<file path="src/rtl/seg_scan_driver.sv">
`default_nettype none
// ============================================================================
// Module   : seg_scan_driver
// Purpose  : Four-digit seven-segment scan controller with frame-aligned
//            display value updates.
// Revision : 1.0 - initial release
// ============================================================================
module seg_scan_driver #(
    parameter int DIGIT_CYCLES = 100000,
    parameter int CNT_W        = $clog2(DIGIT_CYCLES)
) (
    input  logic        clk,
    input  logic        reset,
    input  logic [15:0] value,
    input  logic        load,
    input  logic [3:0]  digit_en,
    output logic [1:0]  sel,
    output logic [3:0]  an,
    output logic [3:0]  hex,
    output logic        pending,
    output logic        frame_done
);

    localparam logic [CNT_W-1:0] C_CNT_MAX = CNT_W'(DIGIT_CYCLES - 1);
    localparam logic [CNT_W-1:0] C_CNT_ONE = CNT_W'(1);
    localparam logic [1:0]       C_SEL_LAST = 2'd3;

    logic [CNT_W-1:0] r_cnt;
    logic [1:0]       r_sel;
    logic [15:0]      r_pend_val;
    logic [15:0]      r_shown;
    logic             r_pending;
    logic             r_frame_done;

    logic             w_tick;
    logic             w_apply;

    assign w_tick  = (r_cnt == C_CNT_MAX);
    // The wrap tick is the only point where the displayed frame may change.
    assign w_apply = w_tick && (r_sel == C_SEL_LAST);

    always_ff @(posedge clk) begin
        if (reset) begin
            r_cnt        <= '0;
            r_sel        <= '0;
            r_pend_val   <= '0;
            r_shown      <= '0;
            r_pending    <= 1'b0;
            r_frame_done <= 1'b0;
        end else begin
            r_cnt        <= w_tick ? '0 : (r_cnt + C_CNT_ONE);
            r_frame_done <= w_apply;

            if (w_tick) begin
                r_sel <= r_sel + 2'd1;
            end

            if (load) begin
                r_pend_val <= value;
            end

            if (w_apply) begin
                // A load landing on the wrap tick goes straight to the display.
                if (load) begin
                    r_shown <= value;
                end else if (r_pending) begin
                    r_shown <= r_pend_val;
                end
                r_pending <= 1'b0;
            end else if (load) begin
                r_pending <= 1'b1;
            end
        end
    end

    assign sel        = r_sel;
    assign pending    = r_pending;
    assign frame_done = r_frame_done;

    always_comb begin
        an  = 4'b1111;
        hex = 4'h0;
        if (!reset) begin
            an  = ~(4'b0001 << r_sel) | ~digit_en;
            hex = r_shown[{r_sel, 2'b00} +: 4];
        end
    end

endmodule
`default_nettype wire

</file>
<file path="config.mk">
export PLATFORM = ihp-sg13g2
export DESIGN_NAME = seg_scan_driver
export DESIGN_NICKNAME = d
export VERILOG_FILES = /design/src/rtl/seg_scan_driver.sv
export SDC_FILE = /design/constraint.sdc
export NUM_CORES = 1
export LEC_CHECK = 0
export ABC_AREA = 1
export BUFFER_PORTS_ARGS = -buffer_cell sg13g2_buf_4
export CAP_MARGIN = 20
export CORE_MARGIN = 18
export CORE_UTILIZATION = 40
export CTS_CLUSTER_DIAMETER = 60
export DETAILED_ROUTE_END_ITERATION = 12
export PLACE_DENSITY = 0.56
export SKIP_CTS_REPAIR_TIMING = 1
export SLEW_MARGIN = 5
export SYNTH_ARGS = -nofsm -noshare
export SYNTH_HDL_FRONTEND = slang
export SYNTH_SLANG_ARGS = --single-unit
</file>
<file path="constraint.sdc">
create_clock -name clk -period 4.25 [get_ports clk]
set_input_delay 0.425 -clock clk [delete_from_list [all_inputs] [get_ports clk]]
set_output_delay 0.425 -clock clk [all_outputs]
set_load 0.02 [all_outputs]
</file>
---- After elaboration in Yosys (flattened, before gate mapping) ----
Cells that the tools add are included.
W data, S select, Z words.
operators by class
  reduce and logical (&&, ||, !) cells .... 5
  mux-type cells .......................... 4
  shifts and indexed selects .............. 2
  equal/unequal tests ..................... 2
  bitwise gates (word level) .............. 3
  add/sub/neg operators ................... 2
operator list
  cell                     count
  $mux W16                 2
  $add A17 B1 Y17 const B  1
  $eq A17 B17 Y1 const B   1
  $shiftx A16 B5 Y4        1
  $mux W4                  2
  $not A4 Y4               2
  $or A4 B4 Y4             1
  $reduce_or A2 Y1         2
  $shl A1 B2 Y4 const A    1
  $add A2 B1 Y2 const B    1
  $eq A2 B2 Y1 const B     1
  $reduce_and A2 Y1        1
  $reduce_bool A2 Y1       1
  $logic_and A1 B1 Y1      1
storage, ports and cells
  register bits after elaboration ......... 53
  logic and storage cells ................. 24
  bits of input ports ..................... 23

---- Logic depth before layout (Yosys ltp) ----
Gate-level depths: netlist (run 1).
  depth in word-level cells ............... 4
  depth in mapped cells ................... 9

---- Worst setup path before layout (run 1) ----
OpenSTA, ideal clock, no wires.
  kind .................................... register to register
  start point ............................. reg r_cnt[2]
  end point ............................... reg r_cnt[16]
  cell stages (with the launch flop) ...... 10
  slack ................................... 2.830 ns
  buffers on the path ..................... 0
  arrival time ............................ 1.301 ns
  cells stage by stage .................... dfrbpq_1 inv_8 nor3_2 nand4_1 nor3_2 nand4_1 nor3_2 nand3_1 nand2b_2 nor2b_2
between the ends
  word-level cells in the longest chain between the ends .. 2
  elaborated cells between the ends (all ways) .. 3
ends and longest elaborated chain
  element                                                  line  RTL
  start: declaration                                       28    logic [CNT_W-1:0] r_cnt;
  start signal: assignment                                 51    r_cnt <= w_tick ? '0 : (r_cnt + C_CNT_ONE);
  branches (longest 2 deep; another with $add A17 B1 Y17)  --
Several ways; the timed one is not identified.
A chain may end at the register's enable or synchronous reset.

---- Final worst setup path (run 1) ----
Ends and elaborated chain as after synthesis.

==> flow_summary.json, run 1 <==
{
  "status": "completed",
  "antenna_found_initial": 0,
  "synth_top_area_share_pct": 56.5,
  "leakage_nw": 370,
  "io_pins": 35,
  "post-place-cells": 392,
  "power_density_mw_per_mm2": 164,
  "synth_top_cell_by_area": "dfrbpq_1",
  "rows": 28,
  "grt_pass1_vias": 2030,
  "antennaDiodeCount": 0,
  "clock_skew_ns": 0.00389,
  "syn2layout_area_growth_pct": 22.8,
  "avgSynthCellArea_sq_um": 15.2,
  "wire_per_inst_microns": 18.5,
  "multi_input_area_sq_mm": 0.00151,
  "vias_per_cell": 4.90,
  "yosys_warnings": 1,
  "synth_cells": 302,
  "synth_seq_area_share_pct": 56.5,
  "end_kind": "flip-flop",
  "cts_made_buffers": 9,
  "vdd_ir_drop_max_mv": 2.38,
  "synthTopCellsByCount": "inv_1 (67), nor2_1 (59), dfrbpq_1 (53)",
  "worstHoldPathType": "reg2reg",
  "reg2reg_slack_ns": 2.60,
  "drt_pass1_iterations": 4,
  "regArea_sq_mm": 0.00260,
  "die-width_microns": 143,
  "clk_pin_slew_ns": 0.05,
  "slew_viol_final": 0,
  "dr_wl_metal4_microns": 48,
  "drcViolationCount": 0,
  "yosys_register_bits": 53,
  "gp_congestion": 0.457,
  "drtIter0Drc": 49,
  "synth_most_common_cell": "inv_1",
  "slowest_delay_ns": 0.25,
  "required_ns": 4.37,
  "initial_utilization_pct": 40.7,
  "crit_chain": "inv_8 -> nor3_2 -> nand4_1 -> nor3_2 -> nand4_1 -> nor3_2 -> nand3_1 -> nand2b_2 -> nor2b_2",
  "relSlewSlack_pct": 90.2,
  "vias": 1980,
  "drv_fanout": 0,
  "synth_area_leaders": "dfrbpq_1 (56%), nor2_1 (9.3%), inv_1 (7.9%)",
  "arrival_ns": 1.77,
  "grtUsageTotal_pct": 5.47,
  "period_needed_ns": 1.65,
  "core-area_sq_mm": 0.0113,
  "wirelength_mm": 7.49,
  "hold_viol": 0,
  "die-area_sq_mm": 0.0205,
  "cts_tree": "built",
  "worst_pin_slew_ns": 0.246,
  "max_cap_viol_count": 0,
  "dr_wl_metal3_mm": 3.01,
  "period_share_pct": 38.8,
  "hpwl_mm": 6.14,
  "cts.sinks": 53,
  "fill_cells": 679,
  "final_nets": 426,
  "ant_nets": 0,
  "syn-cell-area_sq_mm": 0.00460,
  "max_freq_mhz": 606,
  "synthFlopType": "dfrbpq_1",
  "grt_max_degree": 9,
  "cpMaxStageDelayCell": "nand4_1",
  "routedLengthmetal2_mm": 4.44,
  "crit_path_start_kind": "flip-flop",
  "setup_viol": 0,
  "clock-root-buffer": "buf_4",
  "clockBufferDepth": 2,
  "ys_types": 21,
  "finalSetupTns_ns": 0,
  "h-tree-depth": 3,
  "grt_pass1_wl_mm": 12.2,
  "die_y_microns": 143,
  "path_class": "reg2reg",
  "instances_no_fill": 404,
  "final_layout_size_suffix_gt1_share_pct": 12.4,
  "io_buffer_count": 34,
  "overflow": 0,
  "cp_max_fo": 5,
  "n_tap_cell": 0,
  "crit_top_cell": "nor3_2",
  "rsz0062_at_grt": "no",
  "clock_latency_ns": 0.24
}
[logic make-up (layout without fill, tap and decap cells)]
logic type / after synthesis / count (layout) / synth area share (%)
AO/OA/AOI/OAI: 64 / 64 / 14.2
buffers and inverters: 82 / 132 / 10.5
flip-flops: 53 / 53 / 56.5
other: 1 / 53 / 0.158
AND/OR/NAND/NOR: 102 / 102 / 18.6
[power by group]
group | switching (W) | internal (W)
combinational | 0.0000292 | 0.0000229
clock | 0.000105 | 0.0000802
sequential | 0.00000274 | 0.000685
total | 0.000137 | 0.000788
[worst paths after layout]
path | start | endpoint | cells past startpoint
setup / recovery | r_cnt[2]$_SDFF_PP0_ | r_cnt[16]$_SDFF_PP0_ | 9
hold reg to reg | r_cnt[0]$_SDFF_PP0_ | r_cnt[0]$_SDFF_PP0_ | 1
hold / removal | r_cnt[0]$_SDFF_PP0_ | r_cnt[0]$_SDFF_PP0_ | 1
setup reg to reg | r_cnt[2]$_SDFF_PP0_ | r_cnt[16]$_SDFF_PP0_ | 9
[layout make-up]
cell class / count / area share, %
Clock buffer: 9 / 2.32
Clock inverter: 3 / 0.289
Inverter: 68 / 6.78
Multi-Input combinational cell: 166 / 26.7
Sequential cell: 53 / 46.0
Tie cell: 53 / 6.82
Timing Repair Buffer: 52 / 11.1
[stage by stage]
step	hold slack (ns)	utilization [%]	power [W]	cell area [sq um]	setup WS [ns]
after floorplan	0.258	-	0.000728	4970	2.83
after global placement	0.269	48.7	0.000749	5500	2.65
after detailed placement	0.276	48.7	0.000750	5500	2.63
after CTS	0.291	50.0	0.000932	5640	2.61
after global routing	0.315	50.0	0.000958	5640	2.42
final	0.290	50.0	0.000925	5640	2.60
[worst max-delay path, delay by kind of cell (launching register included)]
kind          cells  cell delay [ns]
simple gates      8             1.26
flops             1             0.24
buf+inv           1             0.04
[registers in the layout, indices dropped and copies added, names as in the netlist]
name / cells
frame_done: 1
r_shown: 16
r_cnt: 17
pending: 1
sel: 2
r_pend_val: 16
[cells in the final DEF (no fill, tap or decap), types with 2 or more instances in the layout]
cell type	count
inv_1	70
nor2_1	59
dfrbpq_1	53
tiehi	53
buf_4	43
a21oi_1	22
o21ai_1	18
buf_1	18
nor3_1	16
a21o_1	16
a22oi_1	8
nand2_1	7
nand3_1	5
nand4_1	5
nor3_2	3
nor4_1	2
[metal layers]
metal | part of all wire, % | track usage (%)
Metal2 | 59 | 14.6
Metal3 | 40 | 8.04
Metal4 | 0.64 | 0
Metal5 | 0 | 0
Power figures use the tool's default switching activity.
==> run 2, diff against run 1 <==
--- a/config.mk
+++ b/config.mk
@@ -12,7 +12,7 @@
 export CORE_UTILIZATION = 40
 export CTS_CLUSTER_DIAMETER = 60
 export DETAILED_ROUTE_END_ITERATION = 12
-export PLACE_DENSITY = 0.56
+export PLACE_DENSITY = 0.58
 export SKIP_CTS_REPAIR_TIMING = 1
 export SLEW_MARGIN = 5
 export SYNTH_ARGS = -nofsm -noshare
==> constraint.sdc (replaced) <==
create_clock -name clk -period 1.4 [get_ports clk]
set_input_delay 0.14 -clock clk [delete_from_list [all_inputs] [get_ports clk]]
set_output_delay 0.14 -clock clk [all_outputs]
set_load 0.02 [all_outputs]
==> flow_summary.json, run 2 (same netlist as run 1, synthesis figures left out) <==
{
  "holdWs_ns": 0.149,
  "io_pins": 35,
  "max_cap_viol_count": 0,
  "max_freq_mhz": 744,
  "grt_max_degree": 9,
  "wirelength_mm": 7.72,
  "io_buffer_count": 34,
  "fin_util_pct": 51.4,
  "clk_pin_slew_ns": 0.05,
  "end_kind": "flip-flop",
  "die-width_microns": 143,
  "relSlewSlack_pct": 90.3,
  "power_density_mw_per_mm2": 487,
  "gp_congestion": 0.454,
  "slowest_delay_ns": 0.22,
  "drtIter0Drc": 92,
  "status": "completed",
  "h-tree-depth": 3,
  "hpwl_mm": 6.21,
  "vias": 2022,
  "clock_skew_ns": 0.00443,
  "clock_latency_ns": 0.24,
  "drcViolationCount": 0,
  "cp_max_fo": 3,
  "crit_path_start_kind": "flip-flop",
  "required_ns": 1.52,
  "cts.sinks": 53,
  "worst_pin_slew_ns": 0.244,
  "leakage_nw": 361,
  "final_layout_size_suffix_gt1_share_pct": 14.6,
  "crit_chain": "inv_8 -> nor3_2 -> nand4_1 -> nor3_2 -> nand4_1 -> buf_2 -> nor3_2 -> nand3_1 -> nand2b_2 -> nor2b_2",
  "slew_viol_final": 0,
  "clock-root-buffer": "buf_4",
  "antenna_found_initial": 0,
  "n_tap_cell": 0,
  "die-area_sq_mm": 0.0205,
  "rows": 28,
  "final_cell_mix": "inv_1 (70), nor2_1 (57), tiehi (53)",
  "overflow": 0,
  "path_class": "reg2reg",
  "largest_register_ffs": 17,
  "period_needed_ns": 1.34,
  "initial_utilization_pct": 40.7,
  "grtUsageTotal_pct": 5.55,
  "top_register": "r_cnt",
  "drv_fanout": 0,
  "layout_commonest_cell": "inv_1",
  "drt_pass1_iterations": 4,
  "vias_per_cell": 4.85,
  "cts_made_buffers": 9,
  "wire_per_inst_microns": 18.5,
  "core-area_sq_mm": 0.0113,
  "final_nets": 439,
  "ant_nets": 0,
  "period_share_pct": 96.0,
  "arrival_ns": 1.47,
  "grt_pass1_wl_mm": 12.3,
  "worstHoldPathType": "in2reg",
  "crit_top_cell": "nor3_2",
  "clockBufferDepth": 2,
  "die_y_microns": 143,
  "syn2layout_area_growth_pct": 26.1,
  "cts_tree": "built",
  "largestRegisters": "r_cnt x17, r_pend_val x16, r_shown x16",
  "rsz0062_at_grt": "yes",
  "cpMaxStageDelayCell": "dfrbpq_2",
  "antennaDiodeCount": 0,
  "setup_viol": 0,
  "grt_pass1_vias": 2056,
  "hold_viol": 0,
  "vdd_ir_drop_max_mv": 6.42
}
-- run 2: area by class of cell --
cell class	count	area, sq um
tie cells	53	385
repair buffers	65	746
multi-input cells	166	1530
flip-flops and latches	53	2600
clock buffers	9	131
inverters	68	383
fillers	680	5480
clock inverters	3	16.3
-- run 2: power by group --
part | switching, W | internal, W
Clock | 0.000324 | 0.000244
Combinational | 0.0000894 | 0.0000727
Sequential | 0.00000878 | 0.00208
Total | 0.000422 | 0.00240
-- run 2: metal layers --
layer	routed length (microns)	track usage (%)	vias to the layer above
Metal1	-	-	1167
Metal3	3170	7.92	12
Metal4	94	0	0
Metal5	0	0	-
Metal2	4460	15.1	843
-- run 2: final timing paths --
check | start | endpoint | slack [ns] | cells after the start
worst min register to register | r_cnt[0]$_SDFF_PP0_ | r_cnt[0]$_SDFF_PP0_ | 0.27 | 1
worst max register to register | r_cnt[2]$_SDFF_PP0_ | r_cnt[16]$_SDFF_PP0_ | 0.06 | 10
worst min-delay path | value[3] | r_pend_val[3]$_SDFFE_PP0P_ | 0.15 | 4
worst max-delay path | r_cnt[2]$_SDFF_PP0_ | r_cnt[16]$_SDFF_PP0_ | 0.06 | 10
-- run 2: metrics by stage --
| step | total power, W | setup WS [ns] | instance area (sq um) | instances | setup TNS [ns] |
|---|---|---|---|---|---|
| 2_1_floorplan | 0.00221 | -0.0201 | 4970 | 354 | -0.0201 |
| 3_3_place_gp | 0.00228 | 0.0969 | 5590 | 401 | 0 |
| 3_5_place_dp | 0.00228 | 0.0330 | 5590 | 401 | 0 |
| 4_1_cts | 0.00284 | 0.00659 | 5730 | 413 | 0 |
| 5_1_grt | 0.00293 | -0.0502 | 5800 | 417 | -0.100 |
| 6_report | 0.00282 | 0.0566 | 5800 | 417 | 0 |
-- run 2: worst max-delay path: cells and delay by family (launching register included) --
kind,cells,cell delay (ns)
AND/OR/NAND/NOR,8,0.87
flip-flops,1,0.22
buffers and inverters,2,0.14
==> run 3, diff against run 2 <==
--- a/config.mk
+++ b/config.mk
@@ -13,6 +13,7 @@
 export CTS_CLUSTER_DIAMETER = 60
 export DETAILED_ROUTE_END_ITERATION = 12
 export PLACE_DENSITY = 0.58
+export REMOVE_ABC_BUFFERS = 1
 export SKIP_CTS_REPAIR_TIMING = 1
 export SLEW_MARGIN = 5
 export SYNTH_ARGS = -nofsm -noshare
==> flow_summary.json, run 3 (same netlist as run 1, synthesis figures left out) <==
{
  "die-area_sq_mm": 0.0205,
  "n_tap_cell": 0,
  "r2r_end": "r_cnt[16]$_SDFF_PP0_",
  "layout_setup_ws_ns": 0.0703,
  "max_freq_mhz": 752,
  "grt_pass1_vias": 2061,
  "required_ns": 1.52,
  "fin_util_pct": 51.2,
  "whs_path_depth": 2,
  "io_pins": 35,
  "final_layout_size_suffix_gt1_share_pct": 15.1,
  "crit_chain": "inv_8 -> nor3_2 -> nand4_1 -> nor3_2 -> nand4_1 -> buf_2 -> nor3_2 -> nand3_1 -> nand2b_2 -> nor2b_2",
  "vdd_ir_drop_max_mv": 6.16,
  "vias": 2010,
  "place_area_sq_mm": 0.00556,
  "slowest_delay_ns": 0.22,
  "finalSetupTns_ns": 0,
  "fill_cells": 680,
  "min_to": "r_pend_val[13]$_SDFFE_PP0P_",
  "initial_utilization_pct": 40.7,
  "worst_pin_slew_ns": 0.234,
  "rows": 28,
  "cts_tree": "built",
  "rr_startpoint": "r_cnt[2]$_SDFF_PP0_",
  "gp_congestion": 0.446,
  "crit_path_start_kind": "flip-flop",
  "clock_latency_ns": 0.24,
  "wirelength_mm": 7.65,
  "largest_register_ffs": 17,
  "crit_top_cell": "nor3_2",
  "ant_nets": 0,
  "grt_pass1_wl_mm": 12.1,
  "power_density_mw_per_mm2": 488,
  "overflow": 0,
  "dpl_worst_slack_ns": 0.0359,
  "cts.sinks": 53,
  "arrival_ns": 1.45,
  "status": "completed",
  "cpMaxStageDelayCell": "dfrbpq_2",
  "antenna_found_initial": 0,
  "wire_per_inst_microns": 18.4,
  "drv_fanout": 0,
  "io_buffer_count": 34,
  "worstHoldPathType": "in2reg",
  "cts_made_buffers": 9,
  "largestRegisters": "r_cnt x17, r_pend_val x16, r_shown x16",
  "grtUsageTotal_pct": 5.33,
  "clock_skew_ns": 0.00491,
  "period_share_pct": 95.0,
  "path_class": "reg2reg",
  "leakage_nw": 363,
  "die_y_microns": 143,
  "setup_viol": 0,
  "hpwl_mm": 6.01,
  "h-tree-depth": 3,
  "period_needed_ns": 1.33,
  "grt_max_degree": 9,
  "drt_pass1_iterations": 4,
  "slew_viol_final": 0,
  "top_register": "r_cnt",
  "clockBufferDepth": 2,
  "die-width_microns": 143,
  "cp_max_fo": 3,
  "antennaDiodeCount": 0,
  "power_w": 0.00282,
  "final_nets": 438,
  "relSlewSlack_pct": 90.7,
  "final_cell_mix": "inv_1 (70), nor2_1 (58), tiehi (53)",
  "drtIter0Drc": 59,
  "clock-root-buffer": "buf_4",
  "min_from": "reset",
  "vias_per_cell": 4.83,
  "syn2layout_area_growth_pct": 25.7,
  "end_kind": "flip-flop",
  "layout_commonest_cell": "inv_1",
  "clk_pin_slew_ns": 0.05,
  "max_cap_viol_count": 0,
  "core-area_sq_mm": 0.0113,
  "rsz0062_at_grt": "yes",
  "reg2regPathDepth": 10,
  "reg2reg_slack_ns": 0.07,
  "drcViolationCount": 0,
  "stdcell_area_sq_mm": 0.00578,
  "hold_viol": 0
}
-- run 3: routing by layer --
| layer | routed length, microns | global-route usage [%] | vias to the layer above |
|---|---|---|---|
| Metal1 | - | - | 1166 |
| Metal5 | 0 | 0 | - |
| Metal3 | 3150 | 8.00 | 6 |
| Metal2 | 4480 | 14.0 | 838 |
| Metal4 | 21 | 0 | 0 |
-- run 3: area by class of cell --
type                       instances  area (sq um)  share of cell area [%]
clock inverter                     3          16.3                   0.283
sequential                        53          2600                    45.0
multi-input combinational        166          1540                    26.7
tie                               53           385                    6.66
inverter                          68           383                    6.62
timing repair buffer              64           720                    12.5
clock buffer                       9           131                    2.26
-- run 3: metrics by stage --
stage / cells / hold slack, ns
2_1_floorplan: 340 / 0.196
3_3_place_gp: 400 / 0.272
3_5_place_dp: 400 / 0.277
4_1_cts: 412 / 0.0435
5_1_grt: 416 / 0.0257
6_report: 416 / 0.0503
-- run 3: worst max path at each step --
stage                                   start                    to  slack [ns]  cells past startpoint
after floorplan           r_cnt[2]$_SDFF_PP0_  r_cnt[16]$_SDFF_PP0_       -0.02                      9
after global placement    r_cnt[2]$_SDFF_PP0_  r_cnt[16]$_SDFF_PP0_        0.08                      9
after detailed placement  r_cnt[2]$_SDFF_PP0_  r_cnt[16]$_SDFF_PP0_        0.04                      9
after CTS                 r_cnt[2]$_SDFF_PP0_  r_cnt[16]$_SDFF_PP0_        0.03                      9
after global routing      r_cnt[0]$_SDFF_PP0_  r_cnt[16]$_SDFF_PP0_       -0.06                     10
final                     r_cnt[2]$_SDFF_PP0_  r_cnt[16]$_SDFF_PP0_        0.07                     10
-- run 3: where the power goes --
group	internal [W]	switching, W
clock	0.000244	0.000327
sequential	0.00208	0.00000821
combinational	0.0000706	0.0000871
total	0.00240	0.000423
-- run 3: worst max-delay path: cells and delay by family, from the launching register on --
| family | cells | cell delay, ns |
|---|---|---|
| DFF | 1 | 0.22 |
| and+or+nand+nor | 8 | 0.86 |
| buffers and inverters | 2 | 0.14 |
